--- config.mk ---
export PLATFORM = ihp-sg13g2
export DESIGN_NAME = shop_cmd_tx
export DESIGN_NICKNAME = d
export VERILOG_FILES = /design/src/rtl/shop_cmd_tx.sv
export SDC_FILE = /design/constraint.sdc
export NUM_CORES = 1
export LEC_CHECK = 0
export ABC_AREA = 1
export BUFFER_PORTS_ARGS = -buffer_cell sg13g2_buf_1
export CAP_MARGIN = 30
export CORE_ASPECT_RATIO = 1.25
export CORE_UTILIZATION = 35
export CTS_CLUSTER_SIZE = 7
export DETAILED_ROUTE_END_ITERATION = 6
export GPL_TIMING_DRIVEN = 0
export SETUP_SLACK_MARGIN = 0.05
export SLEW_MARGIN = 20
export SYNTH_ARGS = -nofsm -noshare
export SYNTH_HDL_FRONTEND = slang
export SYNTH_SLANG_ARGS = --single-unit
--- constraint.sdc ---
create_clock -name i_clk -period 1.7 [get_ports i_clk]
set_input_delay 0.34 -clock i_clk [delete_from_list [all_inputs] [get_ports i_clk]]
set_output_delay 0.34 -clock i_clk [all_outputs]
set_load 0.02 [all_outputs]
--- src/rtl/shop_cmd_tx.sv ---
// -----------------------------------------------------------------------------
// shop_cmd_tx
//   Command-frame transmitter for the shop command processor. Accepts one
//   encoded command (keyword code, user ID, 0..2 argument words) and
//   serialises it as a frame of 24-bit ASCII words on o_a. Each word is
//   marked by a one-cycle o_rdy strobe. GAP_CYCLES idle cycles separate
//   consecutive words.
//
//   Optional feature macro: SHOP_TX_CHECKSUM_EN
//     defined   -> one trailer word is appended to every frame. The trailer is
//                  the XOR of all preceding words in that frame.
//     undefined -> no trailer word and no XOR logic.
//
// Ports
//   i_clk    in   1   clock, rising edge
//   i_reset  in   1   asynchronous reset, active-low
//   i_start  in   1   frame request (honoured in IDLE and FIN only)
//   i_cmd    in   3   keyword code 0..7
//   i_user   in   4   user ID; IDs >= MAX_USERS are rejected with o_err
//   i_nargs  in   2   argument word count (3 behaves as 2)
//   i_arg0   in  24   first argument word
//   i_arg1   in  24   second argument word
//   o_rdy    out  1   word strobe
//   o_u      out  4   user ID of the latest accepted frame
//   o_a      out 24   current word; holds its value between strobes
//   o_busy   out  1   frame in progress
//   o_done   out  1   one-cycle pulse at frame completion
//   o_err    out  1   one-cycle pulse for a rejected request
// -----------------------------------------------------------------------------
module shop_cmd_tx #(
    parameter int O_A_NUM_BITS = 24,
    parameter int O_U_NUM_BITS = 4,
    parameter int MAX_USERS    = 5,
    parameter int GAP_CYCLES   = 1
) (
    input  logic                    i_clk,
    input  logic                    i_reset,
    input  logic                    i_start,
    input  logic [2:0]              i_cmd,
    input  logic [O_U_NUM_BITS-1:0] i_user,
    input  logic [1:0]              i_nargs,
    input  logic [O_A_NUM_BITS-1:0] i_arg0,
    input  logic [O_A_NUM_BITS-1:0] i_arg1,
    output logic                    o_rdy,
    output logic [O_U_NUM_BITS-1:0] o_u,
    output logic [O_A_NUM_BITS-1:0] o_a,
    output logic                    o_busy,
    output logic                    o_done,
    output logic                    o_err
);

    typedef enum logic [1:0] {
        ST_IDLE = 2'd0,
        ST_WORD = 2'd1,
        ST_GAP  = 2'd2,
        ST_FIN  = 2'd3
    } state_t;

    localparam logic [O_U_NUM_BITS-1:0] USER_LIMIT = O_U_NUM_BITS'(MAX_USERS);
    localparam logic [3:0]              GAP_RELOAD = 4'(GAP_CYCLES);
`ifdef SHOP_TX_CHECKSUM_EN
    localparam logic [2:0]              TRAILER_WORDS = 3'd1;
`else
    localparam logic [2:0]              TRAILER_WORDS = 3'd0;
`endif

    // Keyword ROM: three left-justified ASCII words, zero padded.
    function automatic logic [71:0] kw_rom(input logic [2:0] cmd);
        logic [71:0] kw;
        case (cmd)
            3'd0:    kw = {24'h4C6F67, 24'h6F7574, 24'h000000}; // "Log" "out"
            3'd1:    kw = {24'h4C6F67, 24'h696E00, 24'h000000}; // "Log" "in"
            3'd2:    kw = {24'h416464, 24'h557372, 24'h000000}; // "Add" "Usr"
            3'd3:    kw = {24'h44656C, 24'h557372, 24'h000000}; // "Del" "Usr"
            3'd4:    kw = {24'h416464, 24'h497465, 24'h6D0000}; // "Add" "Ite" "m"
            3'd5:    kw = {24'h44656C, 24'h497465, 24'h6D0000}; // "Del" "Ite" "m"
            3'd6:    kw = {24'h427579, 24'h000000, 24'h000000}; // "Buy"
            3'd7:    kw = {24'h4E4F4E, 24'h450000, 24'h000000}; // "NON" "E"
            default: kw = 72'h0;
        endcase
        return kw;
    endfunction

    // Number of keyword words: stop at the first all-zero word (word 0 is never zero).
    function automatic logic [2:0] kw_len(input logic [71:0] kw);
        logic [2:0] len;
        if (kw[47:24] == 24'h000000) begin
            len = 3'd1;
        end else if (kw[23:0] == 24'h000000) begin
            len = 3'd2;
        end else begin
            len = 3'd3;
        end
        return len;
    endfunction

`ifdef SHOP_TX_CHECKSUM_EN
    // Running frame checksum: fold one more word into the accumulator.
    function automatic logic [O_A_NUM_BITS-1:0] csum_fold(input logic [O_A_NUM_BITS-1:0] acc,
                                                          input logic [O_A_NUM_BITS-1:0] word);
        return acc ^ word;
    endfunction
`endif

    state_t                  state_r;
    logic [2:0]              cmd_r;
    logic [1:0]              nargs_r;
    logic [O_A_NUM_BITS-1:0] arg0_r;
    logic [O_A_NUM_BITS-1:0] arg1_r;
    logic [2:0]              n_words_r;
    logic [2:0]              word_idx_r;
    logic [3:0]              gap_cnt_r;
`ifdef SHOP_TX_CHECKSUM_EN
    logic [O_A_NUM_BITS-1:0] csum_r;
`endif

    logic [71:0]             kw_s;
    logic [2:0]              kw_len_s;
    logic [2:0]              next_idx_s;
    logic [O_A_NUM_BITS-1:0] next_word_s;
    logic [71:0]             start_kw_s;
    logic [1:0]              start_nargs_s;
    logic [2:0]              start_n_s;
    logic                    user_ok_s;
    logic                    last_word_s;

    // Request-side decode: effective arg count, frame length, user validity.
    always_comb begin
        start_kw_s    = kw_rom(i_cmd);
        start_nargs_s = (i_nargs == 2'd3) ? 2'd2 : i_nargs;
        start_n_s     = kw_len(start_kw_s) + {1'b0, start_nargs_s} + TRAILER_WORDS;
        user_ok_s     = (i_user < USER_LIMIT);
    end

    // Select the word following the one currently on o_a: keyword, args, then trailer.
    always_comb begin
        kw_s        = kw_rom(cmd_r);
        kw_len_s    = kw_len(kw_s);
        next_idx_s  = word_idx_r + 3'd1;
        last_word_s = (word_idx_r == (n_words_r - 3'd1));
        next_word_s = '0;
        if (next_idx_s < kw_len_s) begin
            case (next_idx_s)
                3'd1:    next_word_s = kw_s[47:24];
                3'd2:    next_word_s = kw_s[23:0];
                default: next_word_s = kw_s[71:48];
            endcase
        end else if ((next_idx_s == kw_len_s) && (nargs_r != 2'd0)) begin
            next_word_s = arg0_r;
        end else if ((next_idx_s == (kw_len_s + 3'd1)) && (nargs_r == 2'd2)) begin
            next_word_s = arg1_r;
        end else begin
`ifdef SHOP_TX_CHECKSUM_EN
            next_word_s = csum_r;
`else
            next_word_s = '0;
`endif
        end
    end

    // Frame FSM with registered handshake outputs.
    always_ff @(posedge i_clk or negedge i_reset) begin
        if (!i_reset) begin
            state_r    <= ST_IDLE;
            cmd_r      <= 3'd0;
            nargs_r    <= 2'd0;
            arg0_r     <= '0;
            arg1_r     <= '0;
            n_words_r  <= 3'd0;
            word_idx_r <= 3'd0;
            gap_cnt_r  <= 4'd0;
`ifdef SHOP_TX_CHECKSUM_EN
            csum_r     <= '0;
`endif
            o_rdy      <= 1'b0;
            o_u        <= '0;
            o_a        <= '0;
            o_busy     <= 1'b0;
            o_done     <= 1'b0;
            o_err      <= 1'b0;
        end else begin
            o_rdy  <= 1'b0;
            o_done <= 1'b0;
            o_err  <= 1'b0;
            case (state_r)
                // FIN accepts a new request exactly like IDLE.
                ST_IDLE, ST_FIN: begin
                    o_busy <= 1'b0;
                    if (i_start && user_ok_s) begin
                        cmd_r      <= i_cmd;
                        nargs_r    <= start_nargs_s;
                        arg0_r     <= i_arg0;
                        arg1_r     <= i_arg1;
                        n_words_r  <= start_n_s;
                        word_idx_r <= 3'd0;
`ifdef SHOP_TX_CHECKSUM_EN
                        csum_r     <= start_kw_s[71:48];
`endif
                        o_u        <= i_user;
                        o_a        <= start_kw_s[71:48];
                        o_rdy      <= 1'b1;
                        o_busy     <= 1'b1;
                        state_r    <= ST_WORD;
                    end else if (i_start) begin
                        o_err   <= 1'b1;
                        state_r <= ST_IDLE;
                    end else begin
                        state_r <= ST_IDLE;
                    end
                end
                ST_WORD: begin
                    gap_cnt_r <= GAP_RELOAD;
                    if (last_word_s) begin
                        o_busy  <= 1'b0;
                        o_done  <= 1'b1;
                        state_r <= ST_FIN;
                    end else if (GAP_CYCLES == 0) begin
                        o_a        <= next_word_s;
                        o_rdy      <= 1'b1;
                        word_idx_r <= next_idx_s;
`ifdef SHOP_TX_CHECKSUM_EN
                        csum_r     <= csum_fold(csum_r, next_word_s);
`endif
                        state_r    <= ST_WORD;
                    end else begin
                        state_r <= ST_GAP;
                    end
                end
                ST_GAP: begin
                    // The counter was loaded with GAP_CYCLES; leave after that many gap cycles.
                    if (gap_cnt_r <= 4'd1) begin
                        o_a        <= next_word_s;
                        o_rdy      <= 1'b1;
                        word_idx_r <= next_idx_s;
`ifdef SHOP_TX_CHECKSUM_EN
                        csum_r     <= csum_fold(csum_r, next_word_s);
`endif
                        state_r    <= ST_WORD;
                    end else begin
                        gap_cnt_r <= gap_cnt_r - 4'd1;
                        state_r   <= ST_GAP;
                    end
                end
                default: begin
                    o_busy  <= 1'b0;
                    state_r <= ST_IDLE;
                end
            endcase
        end
    end

endmodule
==> results of run 1 <==
-- routing by layer --
| metal | up-vias | GRT usage [%] | wire, um |
|---|---|---|---|
| Metal1 | 2140 | - | - |
| Metal2 | 2010 | 20.1 | 11400 |
| Metal3 | 147 | 11.7 | 9010 |
| Metal4 | 4 | 0.455 | 975 |
| Metal5 | - | 0 | 8 |
-- sequential cells by signal, indices dropped and copies added, names as in the netlist --
register,flops
arg1_r,24
o_u,4
state_r,2
o_err,1
nargs_r,2
o_busy,1
arg0_r,24
cmd_r,3
gap_cnt_r,4
word_idx_r,3
n_words_r,3
o_done,1
o_rdy,1
o_a,24
-- layout make-up --
| class | instances | area, um2 |
|---|---|---|
| Buffer | 22 | 330 |
| Fill cell | 1517 | 13900 |
| Inverter | 58 | 339 |
| Clock buffer | 17 | 749 |
| Clock inverter | 15 | 81.6 |
| Timing Repair Buffer | 136 | 1040 |
| Sequential cell | 97 | 4750 |
| Multi-Input combinational cell | 358 | 3360 |
-- power by group --
group / internal (uW) / switching [uW] / total, uW
sequential: 4490 / 326 / 4810
combinational: 1300 / 1990 / 3290
clock: 1440 / 719 / 2160
total: 7230 / 3030 / 10300
-- what timing repair did --
item                       4_1_cts  5_1_grt
setup endpoints to repair       33       41
setup buffers                    3        6
pin swaps                        2        4
gates resized for setup          7       14
cloned                           0        0
-- cells in the final DEF, fill, tap and decap left out, types with 2 or more instances in the layout --
master	instances
nor2b_1	8
buf_16	17
nand2_1	99
nor2_2	5
xnor2_1	4
nor3_1	10
inv_4	4
mux2_1	33
nor2_1	64
nand2_2	14
buf_4	8
a22oi_1	9
nand3_1	22
o21ai_1	39
dfrbpq_1	96
a21oi_1	43
buf_1	126
buf_8	7
inv_1	68
xor2_1	2
buf_2	17
-- cells by family after synthesis --
| group | Yosys count |
|---|---|
| AND/OR/NAND/NOR | 227 |
| multiplexers | 33 |
| AO/OA/AOI/OAI | 92 |
| flip-flops | 97 |
| XOR/XNOR | 6 |
| buffers and inverters | 80 |
-- Yosys cell counts --
cell type / number
inv_1: 53
nand2b_2: 1
nand2_1: 100
a22oi_1: 9
mux2_1: 33
nor3_2: 1
buf_4: 2
nand2_2: 13
buf_2: 11
a21oi_2: 1
buf_8: 6
a21oi_1: 43
o21ai_1: 39
nand2b_1: 1
nand3b_1: 1
xor2_1: 2
buf_16: 1
nor2b_1: 8
nor2_1: 64
nor4_1: 1
nor3_1: 10
buf_1: 2
nand3_1: 22
nor2_2: 5
dfrbpq_1: 97
inv_2: 2
xnor2_1: 4
inv_4: 3
-- critical path, stage by stage (launching register included) --
cell and delay [ns]:
dfrbpq_1 0.19, buf_8 0.08, buf_2 0.12, nand3_1 0.09, buf_4 0.11, nand2_2 0.05, nand2b_2 0.06, nor3_2 0.20
buf_8 0.13, buf_4 0.12, a22oi_1 0.07, o21ai_1 0.09, nand2_2 0.08, nand2_2 0.03
-- stage by stage --
stage | setup TNS (ns) | utilization (%)
global placement | -113.49 | 38.4
finish | 0 | 43.4
CTS | 0 | 43.0
global route | 0 | 43.4
detailed placement | -5.88 | 39.5
floorplan | 0 | -
-- final timing paths --
check	end	slack, ns
worst max register to register	o_a[3]	0.16
worst min register to register	o_u[3]	0.27
max in group asynchronous	arg0_r[6]	0.53
worst min-delay path	arg1_r[15]	0.20
min in group asynchronous	o_a[22]	0.40
worst max-delay path	o_a[3]	0.16
==> metrics.csv, run 1 <==
stage;metric;value;unit
grt;grt_max_degree;17;
yosys;ys.warnings.count;1;
outcome;outcome;finished with violations;
clock_network;cts_buffers;17;
yosys;synth.area.top_cells;dfrbpq_1 (54%), nand2_1 (8.3%), mux2_1 (6.8%);
flow_run;max_cap_violations;0;
sta;period_minus_slack;1.54;ns
hold_path;min_delay_path_depth;3;
critical_path;crit-reg2reg-launch;word_idx_r[0];
sta;setup_slack;0.162;ns
yosys;synthesis.area_per_instance;16.4;um2
yosys;synth-simple-area-share;20.7;%
clock_network;cts_hold_buf;0;
critical_path;r2r_cells;13;
drt;drt-pass1-iter-count;5;
floorplan;n_tap_cell;0;
pwr;leakage;0.929;uW
grt;grt_antenna_before_repair;0;
sta;post-route-period-util;90.5;%
sta;hold_slack;0.198;ns
sta;clock.fmax;650;MHz
critical_path;setup.worst_path.end_class;flip-flop;
yosys;ys_types;28;
grt;globalRoute.totalOverflow;0;
finish;stdcell_count;703;
critical_path;critPathLaunch;word_idx_r[0];
pwr;powerDensity;964;nW/um2
grt;grt_usage;7.81;%
drt;postRouteWirelength;21400;um
floorplan;die_h;212;um
placement;dp.cells;662;
drt;drc_errors;0;
floorplan;io_pins;92;
yosys;synthXorXnorAreaFrac;0.993;%
finish;syn_to_final_growth;21.4;%
sta;worst-slew-pin-transition;0.336;ns
critical_path;required;1.89;ns
clock_network;cts_tree;built;
yosys;muxShareOfSynthArea;6.83;%
yosys;synth_comb_area_leader;simple AND/OR/NAND/NOR gates;
sta;setup_viol;0;
grt;grt_pass1_vias;4454;
placement;dpl_cell_area;9690;um2
drt;ant_nets;0;
critical_path;cp_max_fo;8;
floorplan;start_util;35.8;%
placement;hpwl;17000;um
yosys;yosys.area.top_type_share;54.2;%
yosys;synth_cells;535;
grt;grt_pass1_wl;32000;um
sta;slew_viol_final;0;
yosys;syn_nets;595;
critical_path;critPathKind;flip-flop to flip-flop;
clock_network;clk_latency;0.31;ns
sta;finalHoldViolCount;0;
finish;antenna_cells;0;
yosys;yosysSeqAreaShare;54.2;%
sta;rsz0062_at_grt;true;
drt;drt_iter0_markers;314;
clock_network;htreeDepth;4;
floorplan;core.rowCount;46;
outcome;violations;fanout limit;
placement;preCtsSetupSlack;-0.237;ns
floorplan;die-area;37400;um2
clock_network;cts_root_buf;buf_8;
finish;fin_area;10700;um2
yosys;synth_area;8770;um2
placement;port_buffers;91;
critical_path;crit_path_start_kind;flip-flop;
floorplan;die-width;177;um
yosys;yosys.area.top_type;dfrbpq_1;
critical_path;arrival;1.73;ns
drt;num_vias;4301;
sta;slew_headroom;86.6;%
floorplan;core;24500;um2
clock_network;numClockSinks;97;
hold_path;min_path_type;primary input to flip-flop;
finish;final_nets;750;
hold_path;worstHoldStart;i_arg1[15];
sta;fin_skew;0.0326;ns
clock_network;path_clk_slew;0.03;ns
clock_network;cts_max_path_buffers;2;
pwr;max-vdd-ir-drop;9070;uV
drt;wire_per_inst;30.4;um
sta;fanout_violations;1;
placement;gp_congestion;0.529;
finish;drive_gt1_share;11.0;%
pwr;finalPower;10300;uW
yosys;synth-compound-area-share;9.76;%
drt;vias_per_cell;6.12;
yosys;ys_ff_latch;97;
Note: power is estimated with default switching activity, not from simulation.
==> run 2: changes to the inputs <==
--- a/config.mk
+++ b/config.mk
@@ -13,6 +13,7 @@
 export CTS_CLUSTER_SIZE = 7
 export DETAILED_ROUTE_END_ITERATION = 6
 export GPL_TIMING_DRIVEN = 0
+export MAX_ROUTING_LAYER = Metal4
 export SETUP_SLACK_MARGIN = 0.05
 export SLEW_MARGIN = 20
 export SYNTH_ARGS = -nofsm -noshare
==> metrics.csv, run 2 (synthesis results as in run 1) <==
stage;metric;value;unit;change
outcome;outcome;finished with violations;;
outcome;violations;fanout limit;;
drt;route.metal3.wl;8970;um;-0.48%
floorplan;start_util;35.8;%;unchanged
grt;globalRoute.totalOverflow;0;;unchanged
finish;fin_area;10600;um2;-0.10%
placement;port_buffers;91;;unchanged
finish;top_regs;arg0_r: 24 flops, arg1_r: 24 flops, o_a: 24 flops;;
drt;postRouteWirelength;21300;um;-0.33%
critical_path;crit_path_start_kind;flip-flop;;
drt;vias_per_cell;6.05;;-1.1%
sta;post-route-period-util;90.9;%;+0.37 points
drt;ant_nets;0;;unchanged
sta;fanout_violations;1;;unchanged
placement;hpwl;17000;um;unchanged
clock_network;clk_latency;0.30;ns;about the same
pwr;pwr-share-seq;47.1;%;+0.2 points
finish;final_common_cell;buf_1;;
floorplan;die-width;177;um;unchanged
sta;setup_slack;0.155;ns;-0.00634 ns
floorplan;die_h;212;um;unchanged
critical_path;crit_top_cell;nand2_2;;
placement;gp_congestion;0.658;;+24%
floorplan;core.rowCount;46;;unchanged
finish;syn_to_final_growth;21.3;%;
clock_network;cts_root_buf;buf_8;;
pwr;finalPower;10200;uW;-0.41%
sta;finalHoldViolCount;0;;unchanged
sta;slew_viol_final;0;;unchanged
pwr;switching_share;29.4;%;-0.16 points
sta;fin_skew;0.0107;ns;-0.0219 ns
placement;dpl_cell_area;9690;um2;unchanged
drt;highest_layer;Metal4;;
floorplan;n_tap_cell;0;;unchanged
sta;clock.fmax;647;MHz;-0.41%
critical_path;cp_max_fo;8;;unchanged
sta;rsz0062_at_grt;true;;
floorplan;die-area;37400;um2;unchanged
finish;final_nets;749;;-0.13%
drt;wire_per_inst;30.4;um;-0.19%
finish;nFillCells;1513;;-0.26%
finish;drive_gt1_share;10.8;%;-0.13 points
sta;period_minus_slack;1.54;ns;+0.00634 ns
critical_path;setup.worst_path.end_class;flip-flop;;
flow_run;max_cap_violations;0;;unchanged
pwr;power.switching;3010;uW;-0.95%
clock_network;htreeDepth;4;;unchanged
hold_path;min_path_type;primary input to flip-flop;;
finish;mostFrequentLayoutCells;buf_1 (124), nand2_1 (100), dfrbpq_1 (97), inv_1 (68), nor2_1 (64);;
pwr;powerDensity;961;nW/um2;-0.31%
drt;drt_iter0_markers;298;;-5.1%
finish;antenna_cells;0;;unchanged
grt;grt_pass1_vias;4503;;+1.1%
drt;metal4_length;1050;um;+7.7%
critical_path;path_buf_inv;4;;-1
sta;setup_viol;0;;unchanged
drt;num_vias;4248;;-1.2%
drt;wl_metal2;11300;um;-0.82%
grt;grt_antenna_before_repair;0;;unchanged
placement;preCtsSetupSlack;-0.237;ns;unchanged
clock_network;numClockSinks;97;;unchanged
critical_path;arrival;1.73;ns;about the same
critical_path;crit_path_max_incr_delay;0.21;ns;about the same
clock_network;cts_hold_buf;0;;unchanged
pwr;clkPwrFrac;21.1;%;about the same
pwr;internal-power;7220;uW;-0.19%
clock_network;cts_tree;built;;
pwr;leakage;0.930;uW;+0.15%
sta;slew_headroom;86.6;%;about the same
critical_path;path_delay_family;simple AND/OR/NAND/NOR gates;;
pwr;combPwrFrac;31.8;%;-0.3 points
sta;worst-slew-pin-transition;0.336;ns;-0.000101 ns
floorplan;io_pins;92;;unchanged
critical_path;crit_slowest_cell;dfrbpq_1;;
critical_path;critical_path.cell_chain;buf_16 > buf_4 > nand2_2 > inv_4 > nand2_2 > nand2_2 > nand2_2 > nor3_2 > buf_4 > nand2_1 > nand2_1 > nor2_1 > nor2_1 > nor2b_1 > nor2_1;;
floorplan;core;24500;um2;unchanged
critical_path;required;1.88;ns;about the same
drt;drt-pass1-iter-count;4;;-1
clock_network;cts_buffers;17;;unchanged
critical_path;critPathKind;flip-flop to flip-flop;;
pwr;max-vdd-ir-drop;8990;uV;-0.94%
grt;grt_max_degree;17;;unchanged
clock_network;path_clk_slew;0.03;ns;about the same
drt;drc_errors;0;;unchanged
grt;grt_pass1_wl;32100;um;+0.18%
finish;fin_util;43.4;%;-0.044 points
grt;grt_usage;10.8;%;+3.0 points
sta;setup-tns-final;0;ns;unchanged
clock_network;cts_max_path_buffers;2;;unchanged
## run 2: per-stage QoR
step,hold WS (ns),instances
final,0.212,702
after global routing,0.189,702
after CTS,0.187,697
after detailed placement,0.265,662
after global placement,0.267,626
after floorplan,0.266,535
## run 2: layout make-up
cell class / instances / area (um2) / share of cell area (%)
flip-flops and latches: 97 / 4750 / 44.6
multi-input cells: 358 / 3350 / 31.5
repair buffers: 135 / 1040 / 9.73
clock buffers: 17 / 749 / 7.04
inverters: 58 / 339 / 3.19
plain buffers: 22 / 330 / 3.10
clock inverters: 15 / 81.6 / 0.767
## run 2: worst min-delay path, stage by stage
cell and delay, ns:
buf_1 0.05, nor2_1 0.06, a21oi_1 0.03
## run 2: path summary, 6_finish.rpt
| check | startpoint | to | slack (ns) | depth (start not counted) |
|---|---|---|---|---|
| setup / recovery | cmd_r[1] | o_a[5] | 0.16 | 15 |
| hold / removal | i_arg1[15] | arg1_r[15] | 0.21 | 3 |
| setup reg to reg | cmd_r[1] | o_a[5] | 0.16 | 15 |
| hold reg to reg | o_u[3] | o_u[3] | 0.27 | 1 |
| max in group asynchronous | i_reset | o_a[7] | 0.52 | 5 |
| min in group asynchronous | i_reset | o_a[22] | 0.41 | 2 |
## run 2: power groups by stage
stage | Sequential (uW) | Clock [uW] | Combinational, uW
final | 4810 | 2160 | 3250
after global placement | 4840 | 0 | 2970
after CTS | 4820 | 2180 | 3180
after global routing | 4890 | 2270 | 3600
after detailed placement | 4840 | 0 | 3120
after floorplan | 4930 | 0 | 1960
## run 2: repair_timing
| item | 4_1_cts | 5_1_grt |
|---|---|---|
| pin swaps | 2 | 4 |
| setup buffers | 3 | 5 |
| gates resized for setup | 7 | 13 |
| endpoints found under the setup margin | 33 | 38 |
## run 2: routing by layer
metal / GRT usage, % / vias up
Metal5: - / -
Metal4: 0.455 / 0
Metal3: 11.7 / 141
Metal2: 20.0 / 1967
Metal1: - / 2140
==> run 3: changes to the inputs <==
--- a/config.mk
+++ b/config.mk
@@ -5,7 +5,6 @@
 export SDC_FILE = /design/constraint.sdc
 export NUM_CORES = 1
 export LEC_CHECK = 0
-export ABC_AREA = 1
 export BUFFER_PORTS_ARGS = -buffer_cell sg13g2_buf_1
 export CAP_MARGIN = 30
 export CORE_ASPECT_RATIO = 1.25
==> metrics.csv, run 3 <==
stage;metric;value;unit;change
grt;grt_pass1_wl;32900;um;+2.4%
yosys;ys_ff_latch;97;;unchanged
grt;busiest_layer;Metal2;;
yosys;yosys.area.top_type;dfrbpq_1;;
placement;port_buffers;88;;-3.3%
clock_network;htreeDepth;4;;unchanged
critical_path;crit-reg2reg-launch;state_r[1];;
outcome;violations;fanout limit;;
yosys;synth.area.top_cells;dfrbpq_1 (53%), mux2_1 (11%), o21ai_1 (5.0%);;
floorplan;core;24700;um2;+0.68%
yosys;synth_cells;475;;-11%
pwr;max-vdd-ir-drop;29600;uV;+230%
drt;vias_per_cell;6.56;;+8.4%
drt;postRouteWirelength;21800;um;+2.4%
floorplan;n_tap_cell;0;;unchanged
critical_path;crit_path_start_kind;flip-flop;;
finish;final_nets;694;;-7.3%
finish;final_common_cell;buf_1;;
sta;post-route-period-util;91.9;%;+1.0 points
placement;dpl_cell_area;9870;um2;+1.8%
sta;setup_viol;0;;unchanged
finish;fin_util;43.9;%;+0.57 points
floorplan;die-area;37900;um2;+1.2%
yosys;ys.warnings.count;1;;unchanged
finish;multiInputGateArea;3620;um2;+7.8%
grt;grt_max_degree;17;;unchanged
grt;grt_antenna_before_repair;0;;unchanged
grt;use_metal3;12.5;%;+0.80 points
sta;finalHoldViolCount;0;;unchanged
floorplan;io_pins;92;;unchanged
clock_network;path_clk_slew;0.03;ns;about the same
yosys;synth_top_flop_cell;dfrbpq_1;;
clock_network;cts_buffers;17;;unchanged
grt;use_metal2;19.4;%;-0.65 points
outcome;outcome;finished with violations;;
drt;drt_iter0_markers;318;;+6.7%
pwr;leakage;0.934;uW;+0.38%
drt;drc_errors;0;;unchanged
drt;ant_nets;0;;unchanged
finish;antenna_cells;0;;unchanged
clock_network;clk_latency;0.30;ns;about the same
finish;fin_area;10900;um2;+2.0%
pwr;clkPwrFrac;21.4;%;+0.3 points
critical_path;arrival;1.73;ns;about the same
pwr;internal-power;7270;uW;+0.72%
floorplan;start_util;36.0;%;+0.27 points
clock_network;cts_tree;built;;
sta;worst-slew-pin-transition;0.454;ns;+0.118 ns
critical_path;critPathKind;flip-flop to flip-flop;;
hold_path;worstHoldStart;i_start;;
sta;setup_slack;0.138;ns;-0.0171 ns
finish;seqCellArea;4750;um2;unchanged
drt;wire_per_inst;33.8;um;+11%
sta;period_minus_slack;1.56;ns;+0.0171 ns
placement;hpwl;17300;um;+2.1%
flow_run;max_cap_violations;0;;unchanged
grt;globalRoute.totalOverflow;0;;unchanged
pwr;combPwrFrac;29.9;%;-1.9 points
placement;gp_congestion;0.634;;-3.7%
sta;fanout_violations;1;;unchanged
drt;num_vias;4244;;-0.094%
floorplan;core.rowCount;46;;unchanged
finish;syn_to_final_growth;22.0;%;
yosys;yosysSeqAreaShare;53.4;%;-0.77 points
finish;drive_gt1_share;11.4;%;+0.61 points
grt;grtUsagemetal4;0.319;%;-0.14 points
floorplan;die_h;213;um;+0.60%
clock_network;cts_hold_buf;0;;unchanged
critical_path;required;1.87;ns;about the same
clock_network;cts_max_path_buffers;2;;unchanged
pwr;powerDensity;927;nW/um2;-3.5%
sta;rsz0062_at_grt;true;;
finish;top_regs;arg0_r: 24 flops, arg1_r: 24 flops, o_a: 24 flops;;
placement;preCtsSetupSlack;-0.552;ns;-0.315 ns
yosys;synth_area;8900;um2;+1.4%
yosys;synthesis.area_per_instance;18.7;um2;+14%
critical_path;cp_max_fo;8;;unchanged
critical_path;critPathLaunch;state_r[1];;
sta;slew_headroom;81.9;%;-4.7 points
pwr;pwr-share-seq;48.6;%;+1.5 points
pwr;switching_share;27.7;%;-1.7 points
finish;nFillCells;1486;;-1.8%
yosys;yosys.area.top_type_share;53.4;%;-0.77 points
pwr;power.switching;2790;uW;-7.2%
clock_network;cts_root_buf;buf_8;;
floorplan;die-width;178;um;+0.58%
yosys;yosys-top-cells-count;dfrbpq_1 (97), mux2_1 (56), o21ai_1 (49);;
finish;mostFrequentLayoutCells;buf_1 (139), dfrbpq_1 (97), mux2_1 (56), o21ai_1 (49), nand2_1 (36);;
grt;grt_usage;10.9;%;+0.068 points
yosys;ys_types;36;;+29%
sta;clock.fmax;640;MHz;-1.1%
yosys;synth.most_common_cell;dfrbpq_1;;
sta;fin_skew;0.0116;ns;+0.000864 ns
critical_path;setup.worst_path.end_class;flip-flop;;
grt;grt_pass1_vias;4395;;-2.4%
sta;slew_viol_final;0;;unchanged
drt;drt-pass1-iter-count;4;;unchanged
yosys;syn_nets;535;;-10%
clock_network;numClockSinks;97;;unchanged
hold_path;min_path_type;primary input to flip-flop;;
==> run 3: power by group through the flow <==
stage	clock network (uW)	logic, uW	registers (uW)
2_1_floorplan	0	1820	4960
3_3_place_gp	0	2710	4920
3_5_place_dp	0	2910	4930
4_1_cts	2180	2950	4900
5_1_grt	2280	3290	4980
6_report	2160	3010	4890
==> run 3: final timing paths <==
| check | slack, ns | to | depth (start not counted) |
|---|---|---|---|
| max in group asynchronous | 0.47 | arg0_r[20] | 5 |
| max reg2reg | 0.14 | o_a[9] | 12 |
| min reg2reg | 0.28 | o_u[3] | 1 |
| max | 0.14 | o_a[9] | 12 |
| min in group asynchronous | 0.47 | o_u[0] | 2 |
| min | 0.21 | o_err | 2 |
==> run 3: cells by family (layout without fill, tap and decap cells) <==
family	Yosys count	after routing	share of synthesized area [%]
and+or+nand+nor	145	145	14.8
AOI/OAI and AO/OA	118	118	13.8
DFF	97	97	53.4
muxes	56	56	11.4
buffers and inverters	56	228	6.10
xor gates and xnor gates	3	3	0.489
==> run 3: worst max-delay path, stage by stage (launching register included) <==
cell	delay, ns
dfrbpq_1	0.17
buf_2	0.08
buf_2	0.12
nand2b_1	0.10
nand4_1	0.11
buf_2	0.12
buf_1	0.07
and2_2	0.08
buf_2	0.09
buf_4	0.09
buf_2	0.14
a221oi_1	0.18
o21ai_1	0.07
==> run 3: per-layer routing <==
metal	routed length [um]	vias to the layer above
Metal5	0	-
Metal4	1130	0
Metal3	9750	168
Metal2	11000	1963
Metal1	-	2113
==> run 3: repair_timing <==
| item | in CTS | in global routing |
|---|---|---|
| resized for setup | 11 | 18 |
| endpoints found under the setup margin | 56 | 61 |
| pin swaps | 1 | 1 |
| setup buffers | 4 | 2 |
==> run 3: metrics by stage <==
| step | setup TNS [ns] | instances | hold slack (ns) | power [uW] |
|---|---|---|---|---|
| 3_3_place_gp | -112.28 | 563 | 0.264 | 7630 |
| 5_1_grt | 0 | 647 | 0.177 | 10500 |
| 3_5_place_dp | -15.98 | 609 | 0.265 | 7840 |
| 6_report | 0 | 647 | 0.206 | 10100 |
| 4_1_cts | 0 | 645 | 0.196 | 10000 |
| 2_1_floorplan | 0 | 475 | 0.261 | 6780 |
==> run 3: cell type report <==
cell class,instances,share of cell area (%)
timing repair buffer,140,10.2
sequential,97,43.8
inverter,13,0.652
buffer,43,4.35
clock inverter,15,0.752
multi-input combinational,322,33.3
clock buffer,17,6.90
